--- src/rtl/lp_power_ctrl_pkg.sv ---
// Shared power-manager types and parameter defaults.
// Used by the sequencer top and its counters.
package lp_power_ctrl_pkg;

  typedef enum logic [1:0] {
    PM_RUN  = 2'd0,
    PM_STBY = 2'd1,
    PM_DEEP = 2'd2,
    PM_WAKE = 2'd3
  } pm_state_e;

  localparam int DEF_N_WAKE    = 4;
  localparam int DEF_NUM_BANKS = 4;
  localparam int DEF_DEEP_IDLE = 1024;
  localparam int DEF_WAKE_CYC  = 3;
  localparam int DEF_CNT_W     = 16;

endpackage

--- src/rtl/lp_sat_counter.sv ---
// Saturating up-counter with synchronous clear.
// Clear has priority over enable.
module lp_sat_counter #(
  parameter int W = 16
) (
  input  logic         i_clk,
  input  logic         i_rst_n,
  input  logic         i_clr,
  input  logic         i_en,
  output logic [W-1:0] o_cnt
);

  logic [W-1:0] r_cnt;

  always_ff @(posedge i_clk or negedge i_rst_n) begin
    if (!i_rst_n) begin
      r_cnt <= '0;
    end else if (i_clr) begin
      r_cnt <= '0;
    end else if (i_en && (r_cnt != '1)) begin
      r_cnt <= r_cnt + W'(1);
    end
  end

  assign o_cnt = r_cnt;

endmodule

--- src/rtl/lp_power_ctrl.sv ---
// Central low-power sequencer: RUN/STBY/DEEP/WAKE with
// per-bank retention, wake capture and lost-bank tracking.
module lp_power_ctrl
  import lp_power_ctrl_pkg::*;
#(
  parameter int N_WAKE           = DEF_N_WAKE,
  parameter int NUM_BANKS        = DEF_NUM_BANKS,
  parameter int DEEP_IDLE_CYCLES = DEF_DEEP_IDLE,
  parameter int WAKE_CYCLES      = DEF_WAKE_CYC,
  parameter int CNT_W            = DEF_CNT_W
) (
  input  logic                 i_clk,
  input  logic                 i_rst_n,
  input  logic                 i_wfi_req,
  input  logic [N_WAKE-1:0]    i_wake_src,
  input  logic [N_WAKE-1:0]    i_wake_en,
  input  logic [NUM_BANKS-1:0] i_bank_keep,
  input  logic                 i_lost_clr,
  output logic                 o_cpu_stall,
  output logic [NUM_BANKS-1:0] o_spram_standby,
  output logic [NUM_BANKS-1:0] o_spram_sleep,
  output logic [NUM_BANKS-1:0] o_spram_poweroff_n,
  output logic [N_WAKE-1:0]    o_wake_cause,
  output logic [NUM_BANKS-1:0] o_bank_lost,
  output logic [CNT_W-1:0]     o_sleep_cycles,
  output logic [1:0]           o_pm_state
);

  localparam int IW  = $clog2(DEEP_IDLE_CYCLES);
  localparam int WCW = $clog2(WAKE_CYCLES + 1);

  pm_state_e            r_state;
  pm_state_e            w_state_d;
  logic [WCW-1:0]       r_wcnt;
  logic [WCW-1:0]       w_wcnt_d;
  logic [N_WAKE-1:0]    r_cause;
  logic [N_WAKE-1:0]    w_cause_d;
  logic [NUM_BANKS-1:0] r_keep;
  logic [NUM_BANKS-1:0] w_keep_d;
  logic [NUM_BANKS-1:0] r_lost;
  logic [NUM_BANKS-1:0] w_lost_d;
  logic                 r_armed;
  logic                 w_armed_d;
  logic                 r_stall;
  logic                 w_stall_d;
  logic [NUM_BANKS-1:0] r_stby;
  logic [NUM_BANKS-1:0] w_stby_d;
  logic [NUM_BANKS-1:0] r_slp;
  logic [NUM_BANKS-1:0] w_slp_d;
  logic [NUM_BANKS-1:0] r_pon;
  logic [NUM_BANKS-1:0] w_pon_d;
  logic                 w_pend;
  logic                 w_clr;
  logic [IW-1:0]        w_idle;

  assign w_pend = |(i_wake_src & i_wake_en);

  lp_sat_counter #(.W(IW)) u_idle (
    .i_clk   (i_clk),
    .i_rst_n (i_rst_n),
    .i_clr   (w_clr),
    .i_en    (r_state == PM_STBY),
    .o_cnt   (w_idle)
  );

  lp_sat_counter #(.W(CNT_W)) u_sleep (
    .i_clk   (i_clk),
    .i_rst_n (i_rst_n),
    .i_clr   (w_clr),
    .i_en    ((r_state == PM_STBY) || (r_state == PM_DEEP)),
    .o_cnt   (o_sleep_cycles)
  );

  always_comb begin
    w_state_d = r_state;
    w_wcnt_d  = r_wcnt;
    w_cause_d = r_cause;
    w_keep_d  = r_keep;
    w_lost_d  = i_lost_clr ? '0 : r_lost;
    w_armed_d = r_armed | ~i_wfi_req;
    w_clr     = 1'b0;
    unique case (r_state)
      PM_RUN: begin
        if (i_wfi_req && r_armed && !w_pend) begin
          w_state_d = PM_STBY;
          w_clr     = 1'b1;
        end
      end
      PM_STBY: begin
        // Wake beats the deep threshold on the same cycle.
        if (w_pend) begin
          w_state_d = PM_WAKE;
          w_wcnt_d  = WCW'(1);
          w_cause_d = i_wake_src & i_wake_en;
        end else if (w_idle == IW'(DEEP_IDLE_CYCLES - 1)) begin
          w_state_d = PM_DEEP;
          w_keep_d  = i_bank_keep;
          w_lost_d  = w_lost_d | ~i_bank_keep;
        end
      end
      PM_DEEP: begin
        if (w_pend) begin
          w_state_d = PM_WAKE;
          w_wcnt_d  = WCW'(WAKE_CYCLES);
          w_cause_d = i_wake_src & i_wake_en;
        end
      end
      PM_WAKE: begin
        if (r_wcnt == WCW'(1)) begin
          w_state_d = PM_RUN;
          w_armed_d = 1'b0;
        end else begin
          w_wcnt_d = r_wcnt - WCW'(1);
        end
      end
      default: w_state_d = PM_RUN;
    endcase
  end

  always_comb begin
    w_stby_d  = '0;
    w_slp_d   = '0;
    w_pon_d   = '1;
    w_stall_d = (w_state_d != PM_RUN);
    unique case (w_state_d)
      PM_STBY: w_stby_d = '1;
      PM_DEEP: begin
        w_stby_d = w_keep_d;
        w_slp_d  = w_keep_d;
        w_pon_d  = w_keep_d;
      end
      default: ;
    endcase
  end

  always_ff @(posedge i_clk or negedge i_rst_n) begin
    if (!i_rst_n) begin
      r_state <= PM_RUN;
      r_wcnt  <= '0;
      r_cause <= '0;
      r_keep  <= '1;
      r_lost  <= '0;
      r_armed <= 1'b1;
      r_stall <= 1'b0;
      r_stby  <= '0;
      r_slp   <= '0;
      r_pon   <= '1;
    end else begin
      r_state <= w_state_d;
      r_wcnt  <= w_wcnt_d;
      r_cause <= w_cause_d;
      r_keep  <= w_keep_d;
      r_lost  <= w_lost_d;
      r_armed <= w_armed_d;
      r_stall <= w_stall_d;
      r_stby  <= w_stby_d;
      r_slp   <= w_slp_d;
      r_pon   <= w_pon_d;
    end
  end

  assign o_cpu_stall        = r_stall;
  assign o_spram_standby    = r_stby;
  assign o_spram_sleep      = r_slp;
  assign o_spram_poweroff_n = r_pon;
  assign o_wake_cause       = r_cause;
  assign o_bank_lost        = r_lost;
  assign o_pm_state         = r_state;

endmodule

--- config.mk ---
export PLATFORM = asap7
export DESIGN_NAME = lp_power_ctrl
export DESIGN_NICKNAME = d
export VERILOG_FILES = /design/src/rtl/lp_power_ctrl_pkg.sv /design/src/rtl/lp_sat_counter.sv /design/src/rtl/lp_power_ctrl.sv
export SDC_FILE = /design/constraint.sdc
export NUM_CORES = 1
export LEC_CHECK = 0
export BUFFER_PORTS_ARGS = -buffer_cell BUFx4_ASAP7_75t_R
export CAP_MARGIN = 20
export CORE_AREA = 0.8 0.8 10.9 13.6
export CORNER = BC
export DETAILED_ROUTE_END_ITERATION = 8
export DIE_AREA = 0 0 11.7 14.4
export GPL_ROUTABILITY_DRIVEN = 1
export PLACE_DENSITY_LB_ADDON = 0.08
export SKIP_LAST_GASP = 1
export SYNTH_ARGS = -nofsm -noshare
export SYNTH_HDL_FRONTEND = slang
export SYNTH_HIERARCHICAL = 1
export SYNTH_MINIMUM_KEEP_SIZE = 0
export SYNTH_SLANG_ARGS = --single-unit
--- constraint.sdc ---
# times in ps, capacitances in fF
create_clock -name i_clk -period 400 [get_ports i_clk]
set_clock_uncertainty 5 [all_clocks]
set_input_delay 20 -clock i_clk [delete_from_list [all_inputs] [get_ports i_clk]]
set_output_delay 20 -clock i_clk [all_outputs]
set_load 5 [all_outputs]
### Yosys cells after proc, flatten, opt, wreduce, memory -nomap -nowiden

Cells that the tools add are included.
Widths: inputs -> output; s select.

| storage, ports and cells | value |
|---|---|
| register bits after elaboration | 56 |
| input port bits | 16 |
| output and inout port bits | 39 |

| operators by class | value |
|---|---|
| add/subtract/negate cells | 3 |
| equality and inequality tests | 12 |
| mux-type cells | 28 |
| bitwise logic cells | 5 |
| reduce and logical (&&, ||, !) cells | 15 |

Operators with widths:

| kind | number |
|---|---|
| $mux 4 | 9 |
| $mux 16 | 2 |
| $mux 10 | 2 |
| $add 16x1->16 const B | 1 |
| $mux 2 | 8 |
| $ne 16x16->1 const B | 1 |
| $add 10x1->10 const B | 1 |
| $eq 10x10->1 const B | 1 |
| $ne 10x10->1 const B | 1 |
| $pmux 2 s4 | 1 |
| $pmux 4 s2 | 1 |
| $eq 2x1->1 const B | 3 |
| $eq 2x2->1 const B | 3 |
| $ne 2x2->1 const B | 3 |
| $pmux 2 s3 | 1 |
| $reduce_bool 2->1 | 3 |
| $and 4x4->4 | 1 |
| $logic_and 1x1->1 | 4 |
| $mux 1 | 4 |
| $not 4->4 | 1 |
| $or 4x4->4 | 1 |
| $reduce_and 4->1 | 1 |
| $reduce_or 4->1 | 1 |
| $reduce_bool 3->1 | 1 |
| other kinds (8) | 8 |

### Longest topological paths before layout

Gate-level depths: netlist of run 1.

| logic depth | value |
|---|---|
| word-level depth | 8 |
| mapped depth | 7 |
| gate-level depth less buffers | 6 |

### Cells and area by module

Netlist of run 1, hierarchy kept.

By module, submodules not included:

| module | times used | cells an instance | area each (um^2) | seq. area each (um^2) |
|---|---|---|---|---|
| lp_power_ctrl | 1 | 137 | 21.957 | 11.372 |
| lp_sat_counter at u_sleep | 1 | 93 | 12.860 | 6.065 |
| lp_sat_counter at u_idle | 1 | 59 | 8.281 | 3.791 |

### Worst setup path after synthesis of run 1

No wires, ideal clock.

| path | value |
|---|---|
| kind | register -> register |
| start point | reg r_state[0], in the netlist o_pm_state[0] |
| end point | reg u_sleep.r_cnt[13], in the netlist u_sleep/o_cnt[13] |
| setup time | 14.8 ps |
| arrival | 216.1 ps |
| required time | 380.2 ps |
| setup slack | 164.1 ps |
| cell stages (with the launch flop) | 8 |
| buffers on the path | 1 |
| clock period less this slack | 235.9 ps |
| path through | DFFASRHQNx1 -> BUFx2 -> XOR2x2 -> INVx1 -> OR3x2 -> OR4x2 -> NAND2x1 -> AND3x2 |

| on the way | value |
|---|---|
| word-level cells in the longest chain between the ends | 4 |
| elaborated cells between the ends (all ways) | 8 |

Ends and longest elaborated chain:

| item | line | RTL |
|---|---|---|
| from (decl) | lp_power_ctrl.sv:32 | `pm_state_e r_state;` |
| from (signal assigned) | lp_power_ctrl.sv:149 | `r_state <= w_state_d;` |
| $eq 2x1->1 or $eq 2x2->1 (tied branches) | lp_power_ctrl.sv:70 | `.i_en ((r_state == PM_STBY) \|\| (r_state == PM_DEEP)),` |
| $logic_or 1x1->1 | lp_power_ctrl.sv:70 |  |
| $logic_and 1x1->1 | lp_sat_counter.sv:20 | `end else if (i_en && (r_cnt != '1)) begin` |
| $reduce_bool 2->1 (no source line) | n/a |  |
| to (signal assigned) | lp_sat_counter.sv:21 | `r_cnt <= r_cnt + W'(1);` |
| to (decl) | lp_sat_counter.sv:13 | `logic [W-1:0] r_cnt;` |

Several ways; a longest one is shown, not always the timed one.
A chain may end at the register's enable or synchronous reset.

### Worst setup path after layout of run 1

Same ends and word-level chain as after synthesis.

==> results of run 1 <==
## repair_timing
action                                 4_1_cts  5_1_grt
resized for setup                            0        0
hold buffers                                20        0
setup endpoints to repair                    0        0
endpoints found under the hold margin       56        0
## cells in the mapped netlist (2+ instances only)
| master | n |
|---|---|
| OR4x1 | 9 |
| AND2x2 | 11 |
| AOI21x1 | 9 |
| AO21x1 | 13 |
| OR4x2 | 3 |
| AO21x2 | 4 |
| XNOR2x2 | 3 |
| TIEHIx1 | 3 |
| OAI21x1 | 18 |
| AO22x2 | 2 |
| AND3x2 | 3 |
| NAND2x1 | 9 |
| DFFASRHQNx1 | 56 |
| OA21x2 | 4 |
| NOR3x1 | 3 |
| AO31x2 | 5 |
| BUFx6f | 3 |
| BUFx2 | 3 |
| INVx1 | 58 |
| AND3x1 | 18 |
| OA211x2 | 5 |
| AND5x1 | 2 |
| OR3x2 | 8 |
| OR3x1 | 7 |
| NOR2x1 | 7 |
| OR3x4 | 3 |
| AND4x2 | 2 |
| OR5x1 | 2 |
| AOI211x1 | 4 |
| OR2x2 | 2 |
## area by class of cell
class,instances,area [um^2],share of cell area
Multi-Input combinational cell,165,18.49,0.3343
Clock inverter,1,0.08748,0.001582
Inverter,59,2.595,0.04693
Timing Repair Buffer,74,6.969,0.1260
Tap cell,94,2.741,0.04957
Tie cell,56,2.449,0.04429
Clock buffer,6,0.7436,0.01345
Sequential cell,56,21.23,0.3839
## sequential cells by signal (all words and copies together), names as in the netlist
name	cells
o_bank_lost	4
r_keep	4
u_idle/o_cnt	10
u_sleep/o_cnt	16
r_armed	1
o_cpu_stall	1
o_pm_state	2
o_spram_poweroff_n	4
o_spram_standby	4
o_wake_cause	4
o_spram_sleep	4
r_wcnt	2
## worst paths after layout
path                                           from                            end  slack, ps  depth (start not counted)
min in group i_clk                   i_bank_keep[0]       o_bank_lost[0]$_DFF_PN0_          4                          4
max                         o_pm_state[0]$_DFF_PN0_  u_sleep/o_cnt[13]$_DFFE_PN0P_        141                          6
min                                         i_rst_n   u_sleep/o_cnt[6]$_DFFE_PN0P_         -1                          2
max reg2reg                 o_pm_state[0]$_DFF_PN0_  u_sleep/o_cnt[13]$_DFFE_PN0P_        141                          6
min reg2reg                o_bank_lost[0]$_DFF_PN0_       o_bank_lost[0]$_DFF_PN0_         34                          1
max in group asynchronous                   i_rst_n            r_keep[3]$_DFF_PN1_        340                          2
## cells in the final DEF, fill, tap and decap left out, types with 2 or more instances in the layout
cell type / Yosys / final
BUFx2: 3 / 20
BUFx4: 0 / 59
OR4x2: 3 / 3
NOR2x1: 7 / 7
NAND2x1: 9 / 9
NOR3x1: 3 / 3
OR3x1: 7 / 7
TIEHIx1: 3 / 56
INVx1: 58 / 58
AND3x2: 3 / 3
OR3x4: 3 / 3
OR5x1: 2 / 2
OA211x2: 5 / 5
OA21x2: 4 / 4
AOI211x1: 4 / 4
OR2x2: 2 / 2
OR4x1: 9 / 9
XNOR2x2: 3 / 3
OAI21x1: 18 / 18
AO31x2: 5 / 5
OR3x2: 8 / 8
DFFASRHQNx1: 56 / 56
AND3x1: 18 / 18
AOI21x1: 9 / 9
AND4x2: 2 / 2
AO21x2: 4 / 4
AO21x1: 13 / 13
AND2x2: 11 / 11
AND5x1: 2 / 2
AO22x2: 2 / 2
## per-layer routing
layer,GRT usage,up-vias,part of all wire
M7,0,-,0
M6,0,0,0
M5,0.01875,0,0.030
M4,0.01841,31,0.064
M3,0.1303,106,0.53
M2,0.1305,1658,0.37
M1,-,1169,-
## power by group through the flow
| stage | logic (uW) | clock network (uW) | registers [uW] |
|---|---|---|---|
| detailed placement | 398 | 0 | 347 |
| CTS | 414 | 119 | 341 |
| global route | 431 | 125 | 348 |
| finish | 411 | 115 | 340 |
| global placement | 397 | 0 | 348 |
| floorplan | 327 | 0 | 321 |
## worst max-delay path: cells and delay by family, from the launching register on
family	cells	cell delay, ps
and+or+nand+nor	4	98
DFF	1	81
buffers and inverters	1	17
xor gates and xnor gates	1	44
## stage by stage
stage                     hold WS, ps  setup WS (ps)  cells
after CTS                      0.3488          141.6    511
after detailed placement        30.94          144.8    484
after global routing            1.342          133.3    511
after floorplan                -10.79          164.1    342
final                          -1.075          140.6    511
after global placement          30.98          146.1    484
## cells by family after synthesis
kind of cell               share of synthesized area
AOI/OAI and AO/OA                             0.1888
and+or+nand+nor                               0.2223
xor gates and xnor gates                     0.01488
other                                       0.003045
adders and majority gates                   0.003045
DFF                                           0.4926
buffers and inverters                        0.07544
==> impl_metrics.ini, run 1 <==
[power]
finalPower_uw = 866.3
seqPwrFrac = 0.393
p_int_uw = 509.4
combPwrFrac = 0.474
p_leak_uw = 0.02735
p_per_area_nw_per_um2 = 15670
clockPowerShare = 0.133
power.switching_uw = 356.9
p_sw_frac = 0.4119
vdd_drop_max_v = 0.004247

[finish]
syn_to_final_growth_pct = 28.32
final_core_util = 0.4339
fin_nets = 433
drive_gt1_frac = 0.3429
fill_cells = 691
fin_area_um2 = 55.30
diodes = 0

[routing]
post-route-drc-count = 0
first_iter_violations = 46
dr_wl_m4_um = 51
wl_m3_um = 426
num_vias = 2964
antenna_left = 0
wl_um = 803
post_drt_via_cell_ratio = 5.800
wl_m2_um = 301
avgRoutedWirePerCell_um = 1.571
dr.pass1.iters = 2

[critical_path]
cpPeakStageDelay_ps = 81
critPathCaptureType = register
critPathKind = reg -> reg
required_ps = 427
worstSetupStartpointType = register
crit_arrival_ps = 286
slowest_stage = DFFASRHQNx1
crit_chain = XOR2x2 -> INVx1 -> OR3x2 -> OR4x2 -> NAND2x1 -> AND3x2
path_max_fanout = 13

[synth]
syn_inst = 289
yosys_warnings = 34
ys.flop_type = DFFASRHQNx1
synth.area.top_cells = DFFASRHQNx1 49%, INVx1 5.9%, OAI21x1 4.9%, AND3x1 3.7%, AO31x2 2.7%
synth_top_area_frac = 0.4926
ys_types = 40
avgSynthCellArea_um2 = 0.1491
ys_seq_elements = 56
synthArstFlopShare = 1.000
yosysSeqAreaShare = 0.4926
synth_area_leader_cell = DFFASRHQNx1
netlist_area_um2 = 43.10

[sta]
slew_viol_final = 0
max_freq_mhz = 3856
rsz0062_at_grt = no
min_period_ps = 259.4
finalSetupTns_ps = 0
post-route-period-util = 0.6484
worstMarginPinSlew_ps = 110.1
finalSetupViolCount = 0
slew_headroom = 0.6560
hold_slack_ps = -1.075
hold_viol_final = 3

[clock_network]
cts_made_buffers = 5
clock_path_buffers = 2
cts-root-buf = BUFx4
post-cts-setup-buffers = 0
clkTransAtPathRegs_ps = 23
cts.sinks = 56
clkLatencyLatePin_ps = 45
cts-htree-levels = 2
cts_tree = built

[global_route]
grt_pass1_wl_mm = 1.356
grt_overflow = 0
grtUsageTotal = 0.06135
grt_max_degree = 57
first_global_vias = 2867

[floorplanning]
core-area_um2 = 127.5
start_util = 0.3381
die_area_um2 = 168.5
die_w_um = 11.70
dieHeight_um = 14.40
fp-row-count = 47
io_pins = 55

[place]
dpl.hpwl_um = 605.5
postPlaceCellArea_um2 = 53.01
io_buffers = 54
gp_congestion = 0.5281

[run_status]
violations = hold timing
outcome = complete, but fails checks

[flow_run]
cap_violations = 0

[min_path]
min_path_type = in -> async
Note: power is estimated with default switching activity, not from simulation.
==> run 2: changes to the inputs <==
==> constraint.sdc (replaced) <==
# times in ps, capacitances in fF
create_clock -name i_clk -period 230 [get_ports i_clk]
set_clock_uncertainty 5 [all_clocks]
set_input_delay 11.5 -clock i_clk [delete_from_list [all_inputs] [get_ports i_clk]]
set_output_delay 11.5 -clock i_clk [all_outputs]
set_load 5 [all_outputs]
==> impl_metrics.ini, run 2 (same netlist as run 1, synthesis figures left out) <==
[clock_network]
cts_resized = 0
cts-htree-levels = 2
clkTransAtPathRegs_ps = 24
cts_hold_buf = 37
cts-root-buf = BUFx4
clkLatencyLatePin_ps = 44
cts.sinks = 56
cts_made_buffers = 5
cts_tree = built
post-cts-setup-buffers = 0
clock_path_buffers = 2

[run_status]
outcome = completed

[global_route]
grt_overflow = 0
grt_max_degree = 48
grt_pass1_wl_mm = 1.442
grtUsageTotal = 0.06537
first_global_vias = 3098

[routing]
wl_um = 860
num_vias = 3117
post_drt_via_cell_ratio = 5.751
wl_m2_um = 318
wl_m3_um = 463
avgRoutedWirePerCell_um = 1.587
post-route-drc-count = 0
top_layer = M5
dr.pass1.iters = 3
dr_wl_m4_um = 58
antenna_left = 0
first_iter_violations = 53

[sta]
slew_viol_final = 0
post-route-period-util = 0.9237
min_period_ps = 212.4
finalSetupViolCount = 0
finalSetupTns_ps = 0
setup_slack_ps = 17.56
rsz0062_at_grt = no
hold_viol_final = 0
worstMarginPinSlew_ps = 152.1
slew_headroom = 0.5246
max_freq_mhz = 4707

[finish]
fill_cells = 687
diodes = 0
fin_nets = 463
drive_gt1_frac = 0.3884
fin_area_um2 = 57.72
syn_to_final_growth_pct = 33.93
layout_common_cells = 59 x BUFx4, 58 x INVx1, 56 x DFFASRHQNx1, 56 x TIEHIx1, 39 x BUFx2
largest_register_ff_count = 16
instances_no_fill = 542
final_common_cell = BUFx4

[power]
vdd_drop_max_v = 0.006071
finalPower_uw = 1578
p_leak_uw = 0.02905
p_per_area_nw_per_um2 = 27330

[floorplanning]
fp-row-count = 47
core-area_um2 = 127.5
io_pins = 55
die_area_um2 = 168.5
dieHeight_um = 14.40
start_util = 0.3381
die_w_um = 11.70

[critical_path]
cpPeakStageDelay_ps = 47
path_max_fanout = 6
required_ps = 259
worstSetupStartpointType = register
crit_chain = XOR2x2 -> INVx1 -> OR3x2 -> OR4x2 -> NAND2x1 -> AND3x2
r2r_setup_slack_ps = 18
slowest_stage = DFFASRHQNx1
crit_arrival_ps = 241
critPathCaptureType = register
critPathKind = reg -> reg

[place]
dp.cells = 496
io_buffers = 54
gp_congestion = 0.5572
dpl.hpwl_um = 628.4
place_ws_ps = 19.91
postPlaceCellArea_um2 = 54.06

[flow_run]
cap_violations = 0

[min_path]
min_path_type = in -> reg
[run 2: cell types whose count changed in the layout (fill, tap and decap cells not counted), sizes merged]
cell  before  now
BUF       80  111
[run 2: final cells by class]
cell class	count	area, um^2	share of cell area
Inverter	59	2.595	0.04496
Tie cell	56	2.449	0.04243
Clock inverter	1	0.07290	0.001263
Clock buffer	7	0.8165	0.01414
Timing Repair Buffer	104	9.331	0.1617
Tap cell	94	2.741	0.04749
Multi-Input combinational cell	165	18.49	0.3203
Sequential cell	56	21.23	0.3678
[run 2: report_power, final]
group / switching, uW / leakage [uW] / internal (uW) / total (uW)
sequential: 77.8 / 0.00635 / 454 / 531
combinational: 445 / 0.0220 / 396 / 841
clock: 115 / 0.000701 / 89.9 / 205
total: 638 / 0.0291 / 940 / 1580
[run 2: worst paths after layout]
path	cells past startpoint	start	endpoint
hold reg to reg	1	u_idle/o_cnt[9]$_DFFE_PN0P_	u_idle/o_cnt[9]$_DFFE_PN0P_
setup / recovery	6	o_pm_state[0]$_DFF_PN0_	u_sleep/o_cnt[13]$_DFFE_PN0P_
hold / removal	5	i_bank_keep[2]	o_bank_lost[2]$_DFF_PN0_
min in group asynchronous	5	i_rst_n	o_spram_poweroff_n[3]$_DFF_PN1_
max in group asynchronous	5	i_rst_n	u_sleep/o_cnt[5]$_DFFE_PN0P_
setup reg to reg	6	o_pm_state[0]$_DFF_PN0_	u_sleep/o_cnt[13]$_DFFE_PN0P_
[run 2: worst max-delay path, delay by kind of cell (launching register included)]
| kind | cells | cell delay (ps) |
|---|---|---|
| XOR/XNOR | 1 | 33 |
| buffers and inverters | 1 | 17 |
| flip-flops | 1 | 47 |
| AND/OR/NAND/NOR | 4 | 98 |
[run 2: stage by stage]
step                  util  hold WS (ps)
floorplan                -        -19.29
global placement    0.4242         23.02
detailed placement  0.4242         23.22
CTS                 0.4523       0.06034
global route        0.4529         5.098
finish              0.4529         5.766
[run 2: layer usage]
layer	GRT usage	up-vias
M6	0	0
M3	0.1466	125
M4	0.02128	29
M2	0.1302	1733
M7	0	-
M5	0.01730	0
M1	-	1230
==> run 3: changes to the inputs <==
--- a/config.mk
+++ b/config.mk
@@ -7,10 +7,11 @@
 export LEC_CHECK = 0
 export BUFFER_PORTS_ARGS = -buffer_cell BUFx4_ASAP7_75t_R
 export CAP_MARGIN = 20
-export CORE_AREA = 0.8 0.8 10.9 13.6
+export CORE_AREA = 1 1 11.1 13.8
 export CORNER = BC
+export CTS_BUF_LIST = BUFx8_ASAP7_75t_R BUFx16f_ASAP7_75t_R
 export DETAILED_ROUTE_END_ITERATION = 8
-export DIE_AREA = 0 0 11.7 14.4
+export DIE_AREA = 0 0 12.1 14.8
 export GPL_ROUTABILITY_DRIVEN = 1
 export PLACE_DENSITY_LB_ADDON = 0.08
 export SKIP_LAST_GASP = 1
==> impl_metrics.ini, run 3 (same netlist as run 1, synthesis figures left out) <==
[floorplanning]
dieHeight_um = 14.80
io_pins = 55
die_w_um = 12.10
fp-row-count = 47
die_area_um2 = 179.1
start_util = 0.3381
core-area_um2 = 127.5

[critical_path]
worstSetupStartpoint = u_idle/o_cnt[6]$_DFFE_PN0P_
r2r_setup_slack_ps = 22
slowest_stage = DFFASRHQNx1
required_ps = 250
worstSetupStartpointType = register
path_max_fanout = 8
r2r_cells = 5
critPathCaptureType = register
r2r-end = o_spram_sleep[1]$_DFF_PN0_
cpPeakStageDelay_ps = 55
critPathKind = reg -> reg
crit_chain = INVx1 -> AND4x2 -> AND5x1 -> OA21x2 -> AND3x1
crit_arrival_ps = 229
r2r_start = u_idle/o_cnt[6]$_DFFE_PN0P_

[clock_network]
clkLatencyLatePin_ps = 39
cts_tree = built
cts_resized = 0
cts_hold_buf = 22
cts.sinks = 56
cts-htree-levels = 2
post-cts-setup-buffers = 0
cts_made_buffers = 5
clock_path_buffers = 2
cts-root-buf = BUFx8
clkTransAtPathRegs_ps = 15

[finish]
drive_gt1_frac = 0.3657
fin_area_um2 = 56.80
syn_to_final_growth_pct = 31.80
final_core_util = 0.4457
fin_nets = 447
diodes = 0
layout_common_cells = 58 x INVx1, 56 x DFFASRHQNx1, 56 x TIEHIx1, 54 x BUFx4, 22 x BUFx2
final_common_cell = INVx1
instances_no_fill = 526
largest_register_ff_count = 16

[global_route]
grt_overflow = 0
grt_pass1_wl_mm = 1.442
first_global_vias = 2964
grtUsageTotal = 0.06191
grt_max_degree = 47

[sta]
finalSetupViolCount = 0
slew_headroom = 0.6870
slew_viol_final = 0
finalSetupTns_ps = 0
min_period_ps = 208.5
worstMarginPinSlew_ps = 100.2
hold_viol_final = 0
hold_slack_ps = 1.265
rsz0062_at_grt = no
max_freq_mhz = 4796
post-route-period-util = 0.9065

[run_status]
outcome = completed

[place]
gp_congestion = 0.5282
dp.cells = 496
dpl.hpwl_um = 633.2
io_buffers = 54
postPlaceCellArea_um2 = 54.06

[routing]
avgRoutedWirePerCell_um = 1.616
num_vias = 3019
post_drt_via_cell_ratio = 5.740
antenna_left = 0
wl_um = 850
dr.pass1.iters = 3
first_iter_violations = 79
post-route-drc-count = 0

[power]
p_leak_uw = 0.02853
seqPwrFrac = 0.335
clockPowerShare = 0.149
p_int_uw = 949.9
p_sw_frac = 0.4052
combPwrFrac = 0.517
p_per_area_nw_per_um2 = 28110
power.switching_uw = 647.0
vdd_drop_max_v = 0.006761

[min_path]
min_path_type = in -> async

[flow_run]
cap_violations = 0
## run 3: changes by cell type in the layout (fill, tap and decap cells not counted)
cell / change
BUFx2: -17
BUFx4: -5
BUFx8: +5
INVx5: +2
BUFx12: -1
INVx2: +1
INVx3: -1
## run 3: metal layers
metal / vias up / routed length, um / track usage
M7: - / 0 / 0
M6: 0 / 0 / 0
M5: 0 / 25 / 0.01750
M4: 30 / 45 / 0.01657
M3: 107 / 453 / 0.1344
M2: 1684 / 325 / 0.1311
M1: 1198 / - / -
## run 3: through the flow
step / total power (uW) / worst slack, ps
2_1_floorplan: 1134 / 0.6037
3_3_place_gp: 1344 / 22.12
3_5_place_dp: 1345 / 21.27
4_1_cts: 1610 / 20.30
5_1_grt: 1660 / 14.31
6_report: 1597 / 21.51
## run 3: worst max path at each step
stage	to	slack [ps]	cells past startpoint
floorplan	u_sleep/o_cnt[13]$_DFFE_PN0P_	0.6	7
CTS	u_sleep/o_cnt[13]$_DFFE_PN0P_	20	6
detailed placement	u_sleep/o_cnt[13]$_DFFE_PN0P_	21	6
finish	o_spram_sleep[1]$_DFF_PN0_	22	5
global route	u_sleep/o_cnt[13]$_DFFE_PN0P_	14	6
global placement	u_sleep/o_cnt[13]$_DFFE_PN0P_	22	6
## run 3: critical path: cells and delay by family (launching register included)
kind,cells,cell delay (ps)
and+or+nand+nor,3,92
DFF,1,55
buffers and inverters,1,11
AOI/OAI and AO/OA,1,30
## run 3: layout make-up
| class | count | area [um^2] |
|---|---|---|
| Clock inverter | 3 | 0.2624 |
| Fill cell | 710 | 70.65 |
| Timing Repair Buffer | 88 | 8.165 |
| Multi-Input combinational cell | 165 | 18.49 |
| Clock buffer | 5 | 0.8748 |
| Tap cell | 94 | 2.741 |
| Tie cell | 56 | 2.449 |
| Inverter | 59 | 2.595 |
| Sequential cell | 56 | 21.23 |
## run 3: power by group through the flow
stage          registers (uW)  clock network (uW)  logic [uW]
4_1_cts                   536                 244         831
3_3_place_gp              543                   0         801
5_1_grt                   541                 254         864
6_report                  534                 238         825
3_5_place_dp              542                   0         803
2_1_floorplan             559                   0         574
